==> src/rtl/icache_pkg.sv <==
// icache_pkg: shared constants and types for the direct-mapped instruction cache.
package icache_pkg;

  localparam int INST_WIDTH = 32;

  // Word-fetch width code; matches the memory controller's 4-byte load encoding.
  localparam logic [2:0] FETCH_WIDTH = 3'd4;

  typedef enum logic [1:0] {
    ICACHE_IDLE = 2'd0,
    ICACHE_REQ  = 2'd1,
    ICACHE_WAIT = 2'd2
  } icache_state_t;

  // Word-aligned address of the instruction containing pc.
  function automatic logic [31:0] word_addr(input logic [31:0] pc);
    return {pc[31:2], 2'b00};
  endfunction

endpackage

==> src/rtl/icache_if.sv <==
// icache_if: fetch-side and memory-controller-side signals of the instruction cache.
// The slave modport is the cache's view; master is the fetcher/controller view.
interface icache_if;
  import icache_pkg::*;

  logic                  fetch_valid;
  logic [31:0]           fetch_pc;
  logic                  inst_ready;
  logic [INST_WIDTH-1:0] inst;
  logic [31:0]           inst_pc;
  logic                  mem_req;
  logic [31:0]           mem_addr;
  logic                  mem_received;
  logic                  mem_done;
  logic [INST_WIDTH-1:0] mem_data;

  modport slave (
    input  fetch_valid, fetch_pc, mem_received, mem_done, mem_data,
    output inst_ready, inst, inst_pc, mem_req, mem_addr
  );

  modport master (
    output fetch_valid, fetch_pc, mem_received, mem_done, mem_data,
    input  inst_ready, inst, inst_pc, mem_req, mem_addr
  );
endinterface

==> src/rtl/icache_array.sv <==
// icache_array: tag/data/valid storage, one 32-bit word per line.
// Registered writes, combinational read; valid bits clear on reset.
module icache_array
  import icache_pkg::*;
#(
  parameter int INDEX_BITS = 4
) (
  input  logic                    clk_in,
  input  logic                    rst_in,
  input  logic [INDEX_BITS-1:0]   rd_idx,
  input  logic                    wr_en,
  input  logic [INDEX_BITS-1:0]   wr_idx,
  input  logic [29-INDEX_BITS:0]  wr_tag,
  input  logic [INST_WIDTH-1:0]   wr_data,
  output logic                    rd_valid,
  output logic [29-INDEX_BITS:0]  rd_tag,
  output logic [INST_WIDTH-1:0]   rd_data
);

  localparam int LINES = 1 << INDEX_BITS;

  logic [LINES-1:0]      valid_q;
  logic [29-INDEX_BITS:0] tag_q  [LINES];
  logic [INST_WIDTH-1:0]  data_q [LINES];

  // Valid bits: cleared by reset, set when a line is filled.
  always_ff @(posedge clk_in) begin
    if (rst_in) begin
      valid_q <= '0;
    end else if (wr_en) begin
      valid_q[wr_idx] <= 1'b1;
    end
  end

  // Tag and data payload; never reset, only meaningful behind a valid bit.
  always_ff @(posedge clk_in) begin
    if (wr_en) begin
      tag_q[wr_idx]  <= wr_tag;
      data_q[wr_idx] <= wr_data;
    end
  end

  assign rd_valid = valid_q[rd_idx];
  assign rd_tag   = tag_q[rd_idx];
  assign rd_data  = data_q[rd_idx];

endmodule

==> src/rtl/icache.sv <==
// icache: direct-mapped instruction cache between fetch and the memory controller.
// Define ICACHE_EN to build the tag/data array; without it every fetch is
// served through the controller and fills are dropped.
module icache
  import icache_pkg::*;
#(
  parameter int INDEX_BITS = 4
) (
  input  logic    clk_in,
  input  logic    rst_in,
  input  logic    rdy_in,
  input  logic    clear,
  icache_if.slave bus
);

  icache_state_t         state_q, state_d;
  logic [31:0]           pc_q, pc_d;
  logic                  discard_q, discard_d;
  logic                  inst_ready_q, inst_ready_d;
  logic [INST_WIDTH-1:0] inst_q, inst_d;
  logic [31:0]           inst_pc_q, inst_pc_d;
  logic                  mem_req_q, mem_req_d;
  logic [31:0]           mem_addr_q, mem_addr_d;

  logic                  accept;
  logic                  hit;
  logic [INST_WIDTH-1:0] hit_data;

  // The cycle carrying inst_ready blocks acceptance so a stale pc is not re-served.
  assign accept = bus.fetch_valid && !inst_ready_q && !clear;

`ifdef ICACHE_EN
  localparam int TAG_BITS = 30 - INDEX_BITS;

  logic                  rd_valid;
  logic [TAG_BITS-1:0]   rd_tag;
  logic [INST_WIDTH-1:0] rd_data;
  logic                  wr_en;

  // Fill happens even when the fetch was discarded: instructions are immutable.
  assign wr_en = rdy_in && !rst_in && (state_q == ICACHE_WAIT) && bus.mem_done;

  icache_array #(.INDEX_BITS(INDEX_BITS)) u_array (
    .clk_in   (clk_in),
    .rst_in   (rst_in),
    .rd_idx   (bus.fetch_pc[INDEX_BITS+1:2]),
    .wr_en    (wr_en),
    .wr_idx   (pc_q[INDEX_BITS+1:2]),
    .wr_tag   (pc_q[31:INDEX_BITS+2]),
    .wr_data  (bus.mem_data),
    .rd_valid (rd_valid),
    .rd_tag   (rd_tag),
    .rd_data  (rd_data)
  );

  assign hit      = rd_valid && (rd_tag == bus.fetch_pc[31:INDEX_BITS+2]);
  assign hit_data = rd_data;
`else
  assign hit      = 1'b0;
  assign hit_data = '0;
`endif

  // State and registered outputs; rdy_in low freezes everything.
  always_ff @(posedge clk_in) begin
    if (rst_in) begin
      state_q      <= ICACHE_IDLE;
      pc_q         <= '0;
      discard_q    <= 1'b0;
      inst_ready_q <= 1'b0;
      inst_q       <= '0;
      inst_pc_q    <= '0;
      mem_req_q    <= 1'b0;
      mem_addr_q   <= '0;
    end else if (rdy_in) begin
      state_q      <= state_d;
      pc_q         <= pc_d;
      discard_q    <= discard_d;
      inst_ready_q <= inst_ready_d;
      inst_q       <= inst_d;
      inst_pc_q    <= inst_pc_d;
      mem_req_q    <= mem_req_d;
      mem_addr_q   <= mem_addr_d;
    end
  end

  // Next-state: misses walk REQ -> WAIT; clear before acceptance by the controller aborts.
  always_comb begin
    state_d = state_q;
    case (state_q)
      ICACHE_IDLE: if (accept && !hit) state_d = ICACHE_REQ;
      ICACHE_REQ: begin
        if (bus.mem_received) state_d = ICACHE_WAIT;
        else if (clear)       state_d = ICACHE_IDLE;
      end
      ICACHE_WAIT: if (bus.mem_done) state_d = ICACHE_IDLE;
      default:     state_d = ICACHE_IDLE;
    endcase
  end

  // Output/datapath next values: hit reply, request issue, discard tracking, fill reply.
  always_comb begin
    pc_d         = pc_q;
    discard_d    = discard_q;
    inst_ready_d = 1'b0;
    inst_d       = inst_q;
    inst_pc_d    = inst_pc_q;
    mem_req_d    = mem_req_q;
    mem_addr_d   = mem_addr_q;
    case (state_q)
      ICACHE_IDLE: begin
        if (accept) begin
          pc_d = bus.fetch_pc;
          if (hit) begin
            inst_ready_d = 1'b1;
            inst_d       = hit_data;
            inst_pc_d    = bus.fetch_pc;
          end else begin
            mem_req_d  = 1'b1;
            mem_addr_d = word_addr(bus.fetch_pc);
          end
        end
      end
      ICACHE_REQ: begin
        if (bus.mem_received) begin
          mem_req_d = 1'b0;
          discard_d = discard_q || clear;
        end else if (clear) begin
          mem_req_d = 1'b0;
        end
      end
      ICACHE_WAIT: begin
        discard_d = discard_q || clear;
        if (bus.mem_done) begin
          discard_d = 1'b0;
          if (!(discard_q || clear)) begin
            inst_ready_d = 1'b1;
            inst_d       = bus.mem_data;
            inst_pc_d    = pc_q;
          end
        end
      end
      default: begin
        mem_req_d = 1'b0;
        discard_d = 1'b0;
      end
    endcase
  end

  assign bus.inst_ready = inst_ready_q;
  assign bus.inst       = inst_q;
  assign bus.inst_pc    = inst_pc_q;
  assign bus.mem_req    = mem_req_q;
  assign bus.mem_addr   = mem_addr_q;

endmodule

==> src/flat_wrapper.sv <==
// flat-port wrapper written by rule: the top's interface ports become plain ports
module icache_flat import icache_pkg::*;
#(
  parameter int INDEX_BITS = 4
)
  (clk_in, rst_in, rdy_in, clear, bus_fetch_valid, bus_fetch_pc, bus_mem_received, bus_mem_done, bus_mem_data, bus_inst_ready, bus_inst, bus_inst_pc, bus_mem_req, bus_mem_addr);
  icache_if bus_i ();
  input  logic clk_in;
  input  logic rst_in;
  input  logic rdy_in;
  input  logic clear;
  input wire logic [$bits(bus_i.fetch_valid)-1:0] bus_fetch_valid;
  input wire logic [$bits(bus_i.fetch_pc)-1:0] bus_fetch_pc;
  input wire logic [$bits(bus_i.mem_received)-1:0] bus_mem_received;
  input wire logic [$bits(bus_i.mem_done)-1:0] bus_mem_done;
  input wire logic [$bits(bus_i.mem_data)-1:0] bus_mem_data;
  output wire logic [$bits(bus_i.inst_ready)-1:0] bus_inst_ready;
  output wire logic [$bits(bus_i.inst)-1:0] bus_inst;
  output wire logic [$bits(bus_i.inst_pc)-1:0] bus_inst_pc;
  output wire logic [$bits(bus_i.mem_req)-1:0] bus_mem_req;
  output wire logic [$bits(bus_i.mem_addr)-1:0] bus_mem_addr;
  assign bus_i.fetch_valid = bus_fetch_valid;
  assign bus_i.fetch_pc = bus_fetch_pc;
  assign bus_i.mem_received = bus_mem_received;
  assign bus_i.mem_done = bus_mem_done;
  assign bus_i.mem_data = bus_mem_data;
  assign bus_inst_ready = bus_i.inst_ready;
  assign bus_inst = bus_i.inst;
  assign bus_inst_pc = bus_i.inst_pc;
  assign bus_mem_req = bus_i.mem_req;
  assign bus_mem_addr = bus_i.mem_addr;
  icache #(.INDEX_BITS(INDEX_BITS)) u_core (.clk_in(clk_in), .rst_in(rst_in), .rdy_in(rdy_in), .clear(clear), .bus(bus_i));
endmodule
==> config.mk <==
export PLATFORM = asap7
export DESIGN_NAME = icache_flat
export DESIGN_NICKNAME = d
export VERILOG_FILES = /design/src/rtl/icache_pkg.sv /design/src/rtl/icache_if.sv /design/src/rtl/icache_array.sv /design/src/rtl/icache.sv /design/src/flat_wrapper.sv
export SDC_FILE = /design/constraint.sdc
export NUM_CORES = 1
export LEC_CHECK = 0
export BUFFER_PORTS_ARGS = -buffer_cell BUFx2_ASAP7_75t_R
export CORE_UTILIZATION = 53
export CORNER = WC
export DETAILED_ROUTE_END_ITERATION = 6
export GPL_ROUTABILITY_DRIVEN = 0
export PLACE_DENSITY = 0.83
export RECOVER_POWER = 25
export SLEW_MARGIN = 20
export SYNTH_ARGS = -nofsm -noshare
export SYNTH_HDL_FRONTEND = slang
export SYNTH_HIERARCHICAL = 1
export SYNTH_MINIMUM_KEEP_SIZE = 0
export SYNTH_SLANG_ARGS = --single-unit
==> constraint.sdc <==
# times in ps, capacitances in fF
create_clock -name clk_in -period 520 [get_ports clk_in]
set_input_delay 52 -clock clk_in [delete_from_list [all_inputs] [get_ports clk_in]]
set_output_delay 52 -clock clk_in [all_outputs]
set_load 1 [all_outputs]
**After elaboration in Yosys (flattened, before gate mapping)**

Cells that the tools add are included.

- Register bits after elaboration: 131
- Bits of input ports: 71
- Output and inout bits: 98
- Word-level logic and storage cells: 43

- Eq/ne operators: 6
- Muxes and demuxes: 15
- Bitwise operators: 3
- Reductions and logical operators: 11

Operators by type and width:

| kind | number |
|---|---|
| AND reduction 4 bit | 3 |
| two-way mux 1 bit | 8 |
| two-way mux 2 bit | 4 |
| one-hot mux 1 bit (3 select lines) | 2 |
| one-hot mux 2 bit (3 select lines) | 1 |
| AND reduction 3 bit | 2 |
| inequality test 2 bit (second input constant) | 2 |
| inequality test 3 bit (second input constant) | 1 |
| NOT 1 bit | 3 |
| equality test 2 x 1 -> 1 bit (second input constant) | 1 |
| equality test 2 bit (second input constant) | 1 |
| logical AND 1 bit | 2 |
| zero test 1 bit | 2 |
| zero test 2 bit | 1 |
| inequality test 2 x 1 -> 1 bit (second input constant) | 1 |
| logical OR 1 bit | 1 |

**Logic depth before layout (Yosys ltp)**

Gate-level depths: netlist (run 1).

- Depth after elaboration: 5
- Mapped depth: 8
- Depth with buffers taken out: 4

**Worst setup path before layout (run 1)**

OpenSTA, ideal clock, no wires.

- Kind: reg2reg
- Start point: register u_core.state_q[0]
- End point: register u_core.pc_q[10]
- Library setup time: 27.6 ps
- Arrival: 371.6 ps
- Required time: 492.4 ps
- Slack: 120.8 ps
- Cell stages (with the launch flop): 8
- Path buffers: 3
- Clock period less this slack: 399.2 ps
- Cells stage by stage: DFFHQNx1 -> NAND2x2 -> OR4x2 -> BUFx3 -> BUFx3 -> NAND2x1 -> OA211x2 -> BUFx2

- Cells in the longest elaborated chain, start to end: 2

RTL lines:

| item | RTL line | RTL |
|---|---|---|
| from (decl) | icache.sv:16 | `icache_state_t state_q, state_d;` |
| from (signal assigned) | icache.sv:75 | `state_q <= state_d;` |
| zero test 2 bit | icache.sv:109 | `case (state_q)` |
| AND reduction 3 bit (no source line) | n/a |  |
| to (signal assigned) | icache.sv:76 | `pc_q <= pc_d;` |
| to (decl) | icache.sv:17 | `logic [31:0] pc_q, pc_d;` |

Every way passes these cells.
A chain may end at the register's enable or synchronous reset.

**Worst setup path after layout (run 1)**

- Start point: register u_core.state_q[0]
- End point: register u_core.inst_q[4] (netlist: u_core/bus.inst[4])

- Cells in the longest elaborated chain, start to end: 2

RTL lines:

| item | RTL line | RTL |
|---|---|---|
| equality test 2 bit | icache.sv:109 |  |
| AND reduction 4 bit (no source line) | n/a |  |
| to (signal assigned) | icache.sv:79 | `inst_q <= inst_d;` |
| to (decl) | icache.sv:20 | `logic [INST_WIDTH-1:0] inst_q, inst_d;` |

Every way passes these cells.

==> results of run 1 <==
==> per-stage QoR <==
stage	power (mW)	util (%)	instances	worst slack, ps
floorplan	0.219	-	583	121
global placement	0.224	54.7	679	90.9
detailed placement	0.224	54.7	679	83.6
CTS	0.316	57.8	728	77.9
global route	0.324	57.9	730	66.1
finish	0.315	57.9	730	75.7
==> state kept, by name (all words and copies together), names as in the netlist <==
name	cells
u_core/bus.mem_addr	1
u_core/bus.inst_pc	32
u_core/bus.inst	32
u_core/pc_q	31
u_core/bus.inst_ready	1
u_core/discard_q	1
u_core/state_q	2
u_core/bus.mem_req	1
==> cell type report <==
class	count	area [sq um]	share of cell area (%)
tie	2	0.0875	0.115
clock buffer	16	1.60	2.11
timing repair buffer	207	15.3	20.2
multi-input combinational	217	22.5	29.6
inverter	103	4.53	5.98
sequential	101	29.5	38.8
tap	84	2.45	3.23
==> cells by family (layout without fill, tap and decap cells) <==
kind of cell / count (synthesis) / count (layout) / share of synthesized area [%]
AND/OR/NAND/NOR: 111 / 111 / 14.2
other: 1 / 2 / 0.0615
AO/OA/AOI/OAI: 106 / 106 / 17.4
flip-flops: 101 / 101 / 41.4
buffers and inverters: 263 / 326 / 26.9
==> cell usage after synthesis <==
cell type,n
NAND2x1_ASAP7_75t_R,68
OR4x2_ASAP7_75t_R,1
INVx1_ASAP7_75t_R,103
OR2x4_ASAP7_75t_R,7
AND3x1_ASAP7_75t_R,1
AND4x2_ASAP7_75t_R,1
AND5x1_ASAP7_75t_R,1
OA211x2_ASAP7_75t_R,97
OA31x2_ASAP7_75t_R,1
BUFx12f_ASAP7_75t_R,3
BUFx4f_ASAP7_75t_R,1
AND2x2_ASAP7_75t_R,2
TIELOx1_ASAP7_75t_R,1
DFFHQNx1_ASAP7_75t_R,101
NOR2x1_ASAP7_75t_R,2
AO21x1_ASAP7_75t_R,5
BUFx6f_ASAP7_75t_R,28
OA21x2_ASAP7_75t_R,2
BUFx2_ASAP7_75t_R,105
AOI211x1_ASAP7_75t_R,1
NAND2x2_ASAP7_75t_R,1
BUFx3_ASAP7_75t_R,23
OR5x1_ASAP7_75t_R,1
OR2x2_ASAP7_75t_R,25
AND4x1_ASAP7_75t_R,1
==> power groups by stage <==
stage          registers (mW)  clock network, mW  logic, mW
2_1_floorplan           0.196                  0     0.0230
3_3_place_gp            0.196                  0     0.0274
3_5_place_dp            0.197                  0     0.0277
4_1_cts                 0.189             0.0961     0.0312
5_1_grt                 0.189              0.102     0.0330
6_report                0.189             0.0949     0.0313
==> tightest hold or removal path, cell delays in order <==
cell                  delay, ps
BUFx2_ASAP7_75t_R            23
OA211x2_ASAP7_75t_R          38
AOI211x1_ASAP7_75t_R         15
==> layout by cell type, fill, tap and decap left out, types with 2 or more instances in the layout <==
cell and instances:
NOR2x1_ASAP7_75t_R 2, OA211x2_ASAP7_75t_R 97, AND2x2_ASAP7_75t_R 2, OA21x2_ASAP7_75t_R 2, BUFx4f_ASAP7_75t_R 4, OR2x4_ASAP7_75t_R 7
BUFx2_ASAP7_75t_R 205, INVx1_ASAP7_75t_R 102, BUFx4_ASAP7_75t_R 9, BUFx3_ASAP7_75t_R 2, NAND2x1_ASAP7_75t_R 68, BUFx6f_ASAP7_75t_R 2
AO21x1_ASAP7_75t_R 5, OR2x2_ASAP7_75t_R 25, DFFHQNx1_ASAP7_75t_R 101, TIELOx1_ASAP7_75t_R 2
==> final timing paths <==
check	from	end	slack, ps	depth (start not counted)
hold / removal	bus_mem_done	u_core/discard_q	6	3
hold reg to reg	u_core/discard_q	u_core/discard_q	99	1
setup reg to reg	u_core/state_q[0]	u_core/bus.inst[4]	76	5
setup / recovery	u_core/state_q[0]	u_core/bus.inst[4]	76	5
==> layer usage <==
metal	vias up	GRT usage [%]
M7	-	0
M6	0	0
M5	0	4.98
M4	108	4.02
M3	254	15.5
M2	2292	16.6
M1	1819	-
==> impl_metrics.csv, run 1 <==
group,metric,value,unit
status,status,"completed",
route,detail_route.wirelength.m2,443,um
power,power-per-cell-area,4150,mW/mm^2
timing,final-max-slew-violation-count,0,
global_route,first_global_vias,4439,
final_layout,final_design_area_no_fill,75.9,sq um
route,vias,4473,
clock_network,h-tree-depth,3,
global_route,grt_use_total,8.30,%
route,drt-vias-per-instance,6.13,
place,io_buffer_count,166,
global_route,total_gr_overflow,0,
setup_path,worst_setup_path_start_kind,"flip-flop",
logic_synthesis,top_cells_by_area_synth,"DFFHQNx1_ASAP7_75t_R 41%, OA211x2_ASAP7_75t_R 16%, BUFx2_ASAP7_75t_R 11%",
power,power_report.internal_total,242,uW
die,num_rows,42,
place,placedInstanceArea,71.7,sq um
route,routed_wire_length_per_instance,1.71,um
setup_path,cp_data_arrival_time,535,ps
timing,setup_viols_final,0,
setup_path,timing.critical_path.to_type,"flip-flop",
power,power.clock.fraction,30.1,%
setup_path,critical_path_peak_fanout,28,
setup_path,crit_slowest_cell,"OR5x1_ASAP7_75t_R",
power,netSwitchingFraction,22.7,%
die,initial_utilization,54.3,%
clock_network,root_cell_of_the_clock_tree,"BUFx4_ASAP7_75t_R",
setup_path,timing.critical_path.cells,"NAND2x2, OR5x1, BUFx6f, OR2x4, OA211x2",
final_layout,fillerInstances,678,
setup_path,crit_family,"simple AND/OR/NAND/NOR gates",
final_layout,area_growth_from_synthesis_to_final_layout,6.72,%
setup_path,cp_slowest_stage_delay,123,ps
logic_synthesis,ys_seq_area_share,41.4,%
route,remaining_drc_errors,0,
logic_synthesis,synthesis.area_per_instance,0.122,sq um
route,route.m4.wl,130,um
setup_path,cp.buffers_inverters,1,
timing,finalCritPeriodShare,85.4,%
clock_network,clock_latency,96,ps
die,floorplan.die.height,13.6,um
route,drt_pre_antenna_iters,4,
logic_synthesis,biggest_area_consumer_among_synthesized_cells,"DFFHQNx1_ASAP7_75t_R",
timing,fin_skew,7.97,ps
timing,final.hold.worst_slack,6.05,ps
timing,timing.max_slew.rel_slack,35.4,%
power,max-vdd-ir-drop,0.00179,V
logic_synthesis,synth_top_area_share,41.4,%
job,maxCapViolCount,0,
timing,grt_setup_unrepaired,"no",
clock_network,cts-buffers-inserted,9,
logic_synthesis,ys_warn_count,33,
timing,tightest_pin_transition,207,ps
route,wl_m3,578,um
logic_synthesis,yosys_register_bits,101,
global_route,grt_first_pass_wirelength,1960,um
route,top_signal_layer_used,"M5",
power,power.switching,71.5,uW
final_layout,share_of_post_route_cells_with_drive_strength_above_1,55.9,%
die,core,131,sq um
die,total_die_area,184,sq um
place,place.detailed.hpwl,906,um
logic_synthesis,post_synth_num_cell_types,25,
clock_network,hold_buffers,33,
setup_path,criticalPathCategory,"flip-flop to flip-flop",
setup_path,worst-endpoint-required,611,ps
clock_network,post_cts.repair.setup_buffers,0,
clock_network,sink_count,101,
final_layout,number_of_nets_in_the_layout,712,
timing,final_period_minus_worst_setup_slack,444,ps
power,share_comb_of_total_power,9.9,%
die,design.portCount,169,
route,dr.first_iter.drc_count,133,
timing,timing_hold_violations_final,0,
clock_network,clk_pin_slew_worst_paths,43,ps
die,horizontal_extent_of_the_die,13.6,um
route,antenna_left,0,
power,power.static_leakage,1070,nW
final_layout,n_antenna_cell,0,
global_route,grt_max_degree,68,
worst_hold_path,hold_class,"input pin to flip-flop",
timing,achievable-frequency,2.25,GHz
clock_network,cts_tree,"done",
timing,total_negative_slack,0,ps
power,p_seq_share,59.9,%
clock_network,cts-root-to-sink-buffers,2,
clock_network,cts.repair.resized,0,
route,routed_wirelength,1250,um
logic_synthesis,post_synth_inst_count,582,
logic_synthesis,mappedNetlistArea,71.1,sq um
Power figures use the tool's default switching activity.
==> inputs of run 2 (changes only) <==
==> constraint.sdc (replaced) <==
# times in ps, capacitances in fF
create_clock -name clk_in -period 520 [get_ports clk_in]
set_input_delay 26 -clock clk_in [delete_from_list [all_inputs] [get_ports clk_in]]
set_output_delay 26 -clock clk_in [all_outputs]
set_load 1 [all_outputs]
==> impl_metrics.csv, run 2 (synthesis results as in run 1) <==
group,metric,value,unit
setup_path,worst-endpoint-required,610,ps
power,power-per-cell-area,4200,mW/mm^2
route,antenna_left,0,
setup_path,cp_data_arrival_time,539,ps
power,netSwitchingFraction,22.1,%
die,core,131,sq um
final_layout,commonest_cells_after_routing_fill_and_taps_aside,"256 x BUFx2_ASAP7_75t_R, 102 x INVx1_ASAP7_75t_R, 101 x DFFHQNx1_ASAP7_75t_R",
timing,timing.max_slew.rel_slack,30.9,%
timing,tightest_pin_transition,221,ps
job,maxCapViolCount,0,
die,total_die_area,184,sq um
setup_path,register_to_register_setup_slack,71,ps
global_route,total_gr_overflow,0,
final_layout,area_growth_from_synthesis_to_final_layout,12.7,%
setup_path,cp-startpoint,"u_core/state_q[0]",
clock_network,cts_tree,"done",
die,horizontal_extent_of_the_die,13.6,um
final_layout,share_of_post_route_cells_with_drive_strength_above_1,59.2,%
final_layout,final_common_cell,"BUFx2_ASAP7_75t_R",
die,floorplan.die.height,13.6,um
route,dr.first_iter.drc_count,115,
die,design.portCount,169,
timing,finalCritPeriodShare,86.3,%
timing,fin_skew,6.35,ps
setup_path,worst-r2r-cell-count,5,
clock_network,cts-root-to-sink-buffers,2,
timing,setup_viols_final,0,
place,place.detailed.instances,679,
setup_path,worstReg2RegEnd,"u_core/bus.inst[7]",
global_route,first_global_vias,4674,
final_layout,final_cells,783,
power,power_report.internal_total,261,uW
power,power.static_leakage,1140,nW
final_layout,n_antenna_cell,0,
worst_hold_path,hold_class,"input pin to flip-flop",
power,max-vdd-ir-drop,0.00154,V
setup_path,criticalPathCategory,"flip-flop to flip-flop",
route,drt_pre_antenna_iters,4,
timing,timing_hold_violations_final,0,
setup_path,timing.critical_path.to_type,"flip-flop",
timing,final_period_minus_worst_setup_slack,449,ps
global_route,grt_first_pass_wirelength,2030,um
die,initial_utilization,54.3,%
clock_network,clk_pin_slew_worst_paths,43,ps
power,power.switching,74.2,uW
worst_hold_path,hold_path_depth,3,
route,routed_wire_length_per_instance,1.66,um
clock_network,sink_count,101,
place,place.detailed.hpwl,890,um
clock_network,root_cell_of_the_clock_tree,"BUFx4_ASAP7_75t_R",
final_layout,number_of_nets_in_the_layout,765,
global_route,grt_max_degree,67,
setup_path,worst_setup_path_endpoint,"u_core/bus.inst[7]",
timing,final-max-slew-violation-count,0,
clock_network,post_cts.repair.setup_buffers,0,
route,drt-vias-per-instance,6.03,
clock_network,h-tree-depth,3,
power,p_seq_share,56.1,%
route,remaining_drc_errors,0,
route,vias,4721,
die,num_rows,42,
setup_path,worst_setup_path_start_kind,"flip-flop",
power,power.clock.fraction,33.0,%
timing,grt_setup_unrepaired,"no",
clock_network,cts-buffers-inserted,9,
global_route,grt_use_total,8.61,%
setup_path,critical_path_peak_fanout,28,
power,share_comb_of_total_power,10.8,%
place,io_buffer_count,166,
route,routed_wirelength,1300,um
status,status,"completed",
timing,achievable-frequency,2.23,GHz
clock_network,clock_latency,96,ps
setup_path,rr_startpoint,"u_core/state_q[0]",
timing,total_negative_slack,0,ps
==> run 2: cell count changes in the layout (fill, tap and decap cells not counted) <==
cell	previous run	this run
BUFx5_ASAP7_75t_R	1	2
BUFx10_ASAP7_75t_R	0	4
INVx3_ASAP7_75t_R	1	2
BUFx2_ASAP7_75t_R	205	256
BUFx6f_ASAP7_75t_R	2	1
BUFx4f_ASAP7_75t_R	4	1
==> run 2: final cells by class <==
class / count / area [sq um]
Sequential cell: 101 / 29.5
Clock inverter: 1 / 0.0729
Inverter: 103 / 4.53
Clock buffer: 15 / 1.92
Fill cell: 616 / 50.9
Tie cell: 2 / 0.0875
Multi-Input combinational cell: 217 / 22.5
Tap cell: 84 / 2.45
Timing Repair Buffer: 260 / 19.1
==> run 2: critical path: stages, from the launching register on <==
cell                  delay, ps
DFFHQNx1_ASAP7_75t_R        119
NAND2x2_ASAP7_75t_R          23
OR5x1_ASAP7_75t_R           125
BUFx6f_ASAP7_75t_R           63
OR2x4_ASAP7_75t_R            55
OA211x2_ASAP7_75t_R          55
==> run 2: through the flow <==
stage | cell area, sq um | util [%] | hold slack, ps | power [mW] | setup WS [ps]
floorplan | 71.2 | - | 20.9 | 0.219 | 121
global placement | 71.7 | 54.7 | 59.1 | 0.224 | 90.5
detailed placement | 71.7 | 54.7 | 59.2 | 0.224 | 81.8
CTS | 79.0 | 60.3 | 2.37 | 0.336 | 74.4
global route | 80.1 | 61.1 | 0.439 | 0.346 | 63.1
finish | 80.1 | 61.1 | 7.92 | 0.336 | 71.4
==> run 2: repair_timing <==
item | CTS | global route
hold buffers | 73 | 15
gates resized for setup | 0 | 0
hold endpoints to repair | 37 | 15
==> run 2: worst min path at each step <==
stage                           startpoint                  end  slack [ps]
after floorplan                     rst_in    u_core/state_q[0]          21
after global placement              rst_in    u_core/state_q[0]          59
after detailed placement            rst_in    u_core/state_q[0]          59
after CTS                 bus_mem_data[12]  u_core/bus.inst[12]           2
after global routing       bus_mem_data[0]   u_core/bus.inst[0]         0.4
final                      bus_mem_data[0]   u_core/bus.inst[0]           8
==> run 2: layer usage <==
layer  vias up  part of all wire [%]  global-route usage (%)  wire length, um
M7           -                     0                       0                0
M4         111                    11                    4.20              146
M5           0                   7.6                    5.12               98
M2        2372                    33                    16.2              431
M6           0                     0                       0                0
M3         313                    48                    17.0              621
M1        1925                     -                       -                -
==> run 2: power by group through the flow <==
stage	combinational, mW	clock, mW	sequential [mW]
2_1_floorplan	0.0230	0	0.196
3_3_place_gp	0.0273	0	0.196
3_5_place_dp	0.0276	0	0.197
4_1_cts	0.0347	0.113	0.189
5_1_grt	0.0383	0.119	0.189
6_report	0.0365	0.111	0.189
==> inputs of run 3 (changes only) <==
--- a/config.mk
+++ b/config.mk
@@ -10,6 +10,7 @@
 export CORNER = WC
 export DETAILED_ROUTE_END_ITERATION = 6
 export GPL_ROUTABILITY_DRIVEN = 0
+export HOLD_SLACK_MARGIN = 15.0
 export PLACE_DENSITY = 0.83
 export RECOVER_POWER = 25
 export SLEW_MARGIN = 20
==> impl_metrics.csv, run 3 (synthesis results as in run 1) <==
group,metric,value,unit
final_layout,area_growth_from_synthesis_to_final_layout,14.6,%
clock_network,cts-root-to-sink-buffers,2,
die,num_rows,42,
power,power.clock.fraction,32.9,%
timing,final-max-slew-violation-count,0,
power,power_report.internal_total,262,uW
clock_network,cts_tree,"done",
setup_path,timing.critical_path.to_type,"flip-flop",
route,dr.first_iter.drc_count,100,
route,drt-vias-per-instance,6.02,
place,place.detailed.hpwl,890,um
timing,setup_viols_final,0,
place,place.detailed.instances,679,
die,horizontal_extent_of_the_die,13.6,um
place,placedInstanceArea,71.7,sq um
setup_path,criticalPathCategory,"flip-flop to flip-flop",
die,design.portCount,169,
route,routed_wire_length_per_instance,1.66,um
global_route,first_global_vias,4913,
setup_path,timing.critical_path.cells,"NAND2x2, OR5x1, BUFx6f, OR2x4, OA211x2",
setup_path,cp_slowest_stage_delay,125,ps
final_layout,share_of_post_route_cells_with_drive_strength_above_1,60.3,%
timing,achievable-frequency,2.23,GHz
timing,timing.max_slew.rel_slack,32.5,%
power,netSwitchingFraction,22.2,%
die,initial_utilization,54.3,%
final_layout,number_of_nets_in_the_layout,784,
route,antenna_left,0,
setup_path,critical_path_peak_fanout,28,
setup_path,cp_data_arrival_time,539,ps
die,floorplan.die.height,13.6,um
power,power.switching,75.0,uW
setup_path,crit_slowest_cell,"OR5x1_ASAP7_75t_R",
clock_network,root_cell_of_the_clock_tree,"BUFx4_ASAP7_75t_R",
clock_network,post_cts.repair.setup_buffers,0,
final_layout,commonest_cells_after_routing_fill_and_taps_aside,"275 x BUFx2_ASAP7_75t_R, 102 x INVx1_ASAP7_75t_R, 101 x DFFHQNx1_ASAP7_75t_R",
setup_path,crit_family,"simple AND/OR/NAND/NOR gates",
route,remaining_drc_errors,0,
route,drt_pre_antenna_iters,4,
timing,tightest_pin_transition,216,ps
route,routed_wirelength,1340,um
setup_path,worst-endpoint-required,611,ps
die,core,131,sq um
clock_network,clock_latency,96,ps
clock_network,sink_count,101,
global_route,total_gr_overflow,0,
clock_network,clk_pin_slew_worst_paths,41,ps
timing,finalCritPeriodShare,86.2,%
route,vias,4828,
worst_hold_path,hold_class,"input pin to flip-flop",
power,max-vdd-ir-drop,0.00156,V
power,power.static_leakage,1150,nW
timing,total_negative_slack,0,ps
clock_network,h-tree-depth,3,
setup_path,worst_setup_path_start_kind,"flip-flop",
timing,grt_setup_unrepaired,"no",
setup_path,register_to_register_setup_slack,72,ps
final_layout,n_antenna_cell,0,
final_layout,final_cells,802,
die,total_die_area,184,sq um
timing,timing_hold_violations_final,0,
global_route,grt_use_total,9.01,%
job,maxCapViolCount,0,
place,io_buffer_count,166,
global_route,grt_first_pass_wirelength,2130,um
clock_network,cts-buffers-inserted,9,
final_layout,fillerInstances,617,
final_layout,final_design_area_no_fill,81.5,sq um
global_route,grt_max_degree,67,
power,power-per-cell-area,4150,mW/mm^2
status,status,"completed",
timing,final.hold.worst_slack,20.7,ps
final_layout,final_common_cell,"BUFx2_ASAP7_75t_R",
timing,final_period_minus_worst_setup_slack,448,ps
setup_path,cp.buffers_inverters,1,
timing,fin_skew,6.48,ps
power,p_seq_share,55.8,%
power,share_comb_of_total_power,11.4,%
run 3: changes by cell type in the layout (fill, tap and decap cells not counted):
cell and change:
BUFx2_ASAP7_75t_R +19
run 3: metal layers:
layer / wire length [um] / track usage [%] / vias to the layer above
M1: - / - / 1963
M4: 142 / 4.15 / 113
M5: 99 / 5.03 / 2
M7: 0 / 0 / -
M6: 0 / 0 / 0
M2: 443 / 16.6 / 2453
M3: 650 / 18.5 / 297
run 3: what timing repair did:
item | in CTS | in global routing
hold endpoints to repair | 69 | 0
resized for setup | 0 | 0
hold buffers | 107 | 0
run 3: worst register-to-register path, stage delays in order, from the launching register on:
cell and delay (ps):
DFFHQNx1_ASAP7_75t_R 119, NAND2x2_ASAP7_75t_R 24, OR5x1_ASAP7_75t_R 125, BUFx6f_ASAP7_75t_R 64
OR2x4_ASAP7_75t_R 57, OA211x2_ASAP7_75t_R 55
run 3: worst paths after layout:
check / from / to / cells after the start
max: u_core/state_q[0] / u_core/bus.inst[7] / 5
min: clear / u_core/discard_q / 5
max reg2reg: u_core/state_q[0] / u_core/bus.inst[7] / 5
min reg2reg: u_core/bus.inst_pc[3] / u_core/bus.inst_pc[3] / 2
run 3: power by group through the flow:
stage               logic (mW)  clock network (mW)  registers [mW]
detailed placement      0.0276                   0           0.197
finish                  0.0385               0.111           0.189
global route            0.0404               0.119           0.189
floorplan               0.0230                   0           0.196
global placement        0.0273                   0           0.196
CTS                     0.0381               0.113           0.189
run 3: cell type report:
class	instances	area [sq um]	area share (%)
clock buffer	15	1.92	2.36
clock inverter	1	0.0729	0.0894
inverter	103	4.53	5.56
multi-input combinational	217	22.5	27.5
sequential	101	29.5	36.1
tap	84	2.45	3.01
tie	2	0.0875	0.107
timing repair buffer	279	20.5	25.2
run 3: stage by stage:
step / setup slack (ps) / utilization, % / power, mW
after floorplan: 121 / - / 0.219
after global placement: 90.5 / 54.7 / 0.224
after detailed placement: 81.8 / 54.7 / 0.224
after CTS: 74.4 / 62.2 / 0.340
after global routing: 63.6 / 62.2 / 0.348
final: 71.8 / 62.2 / 0.338
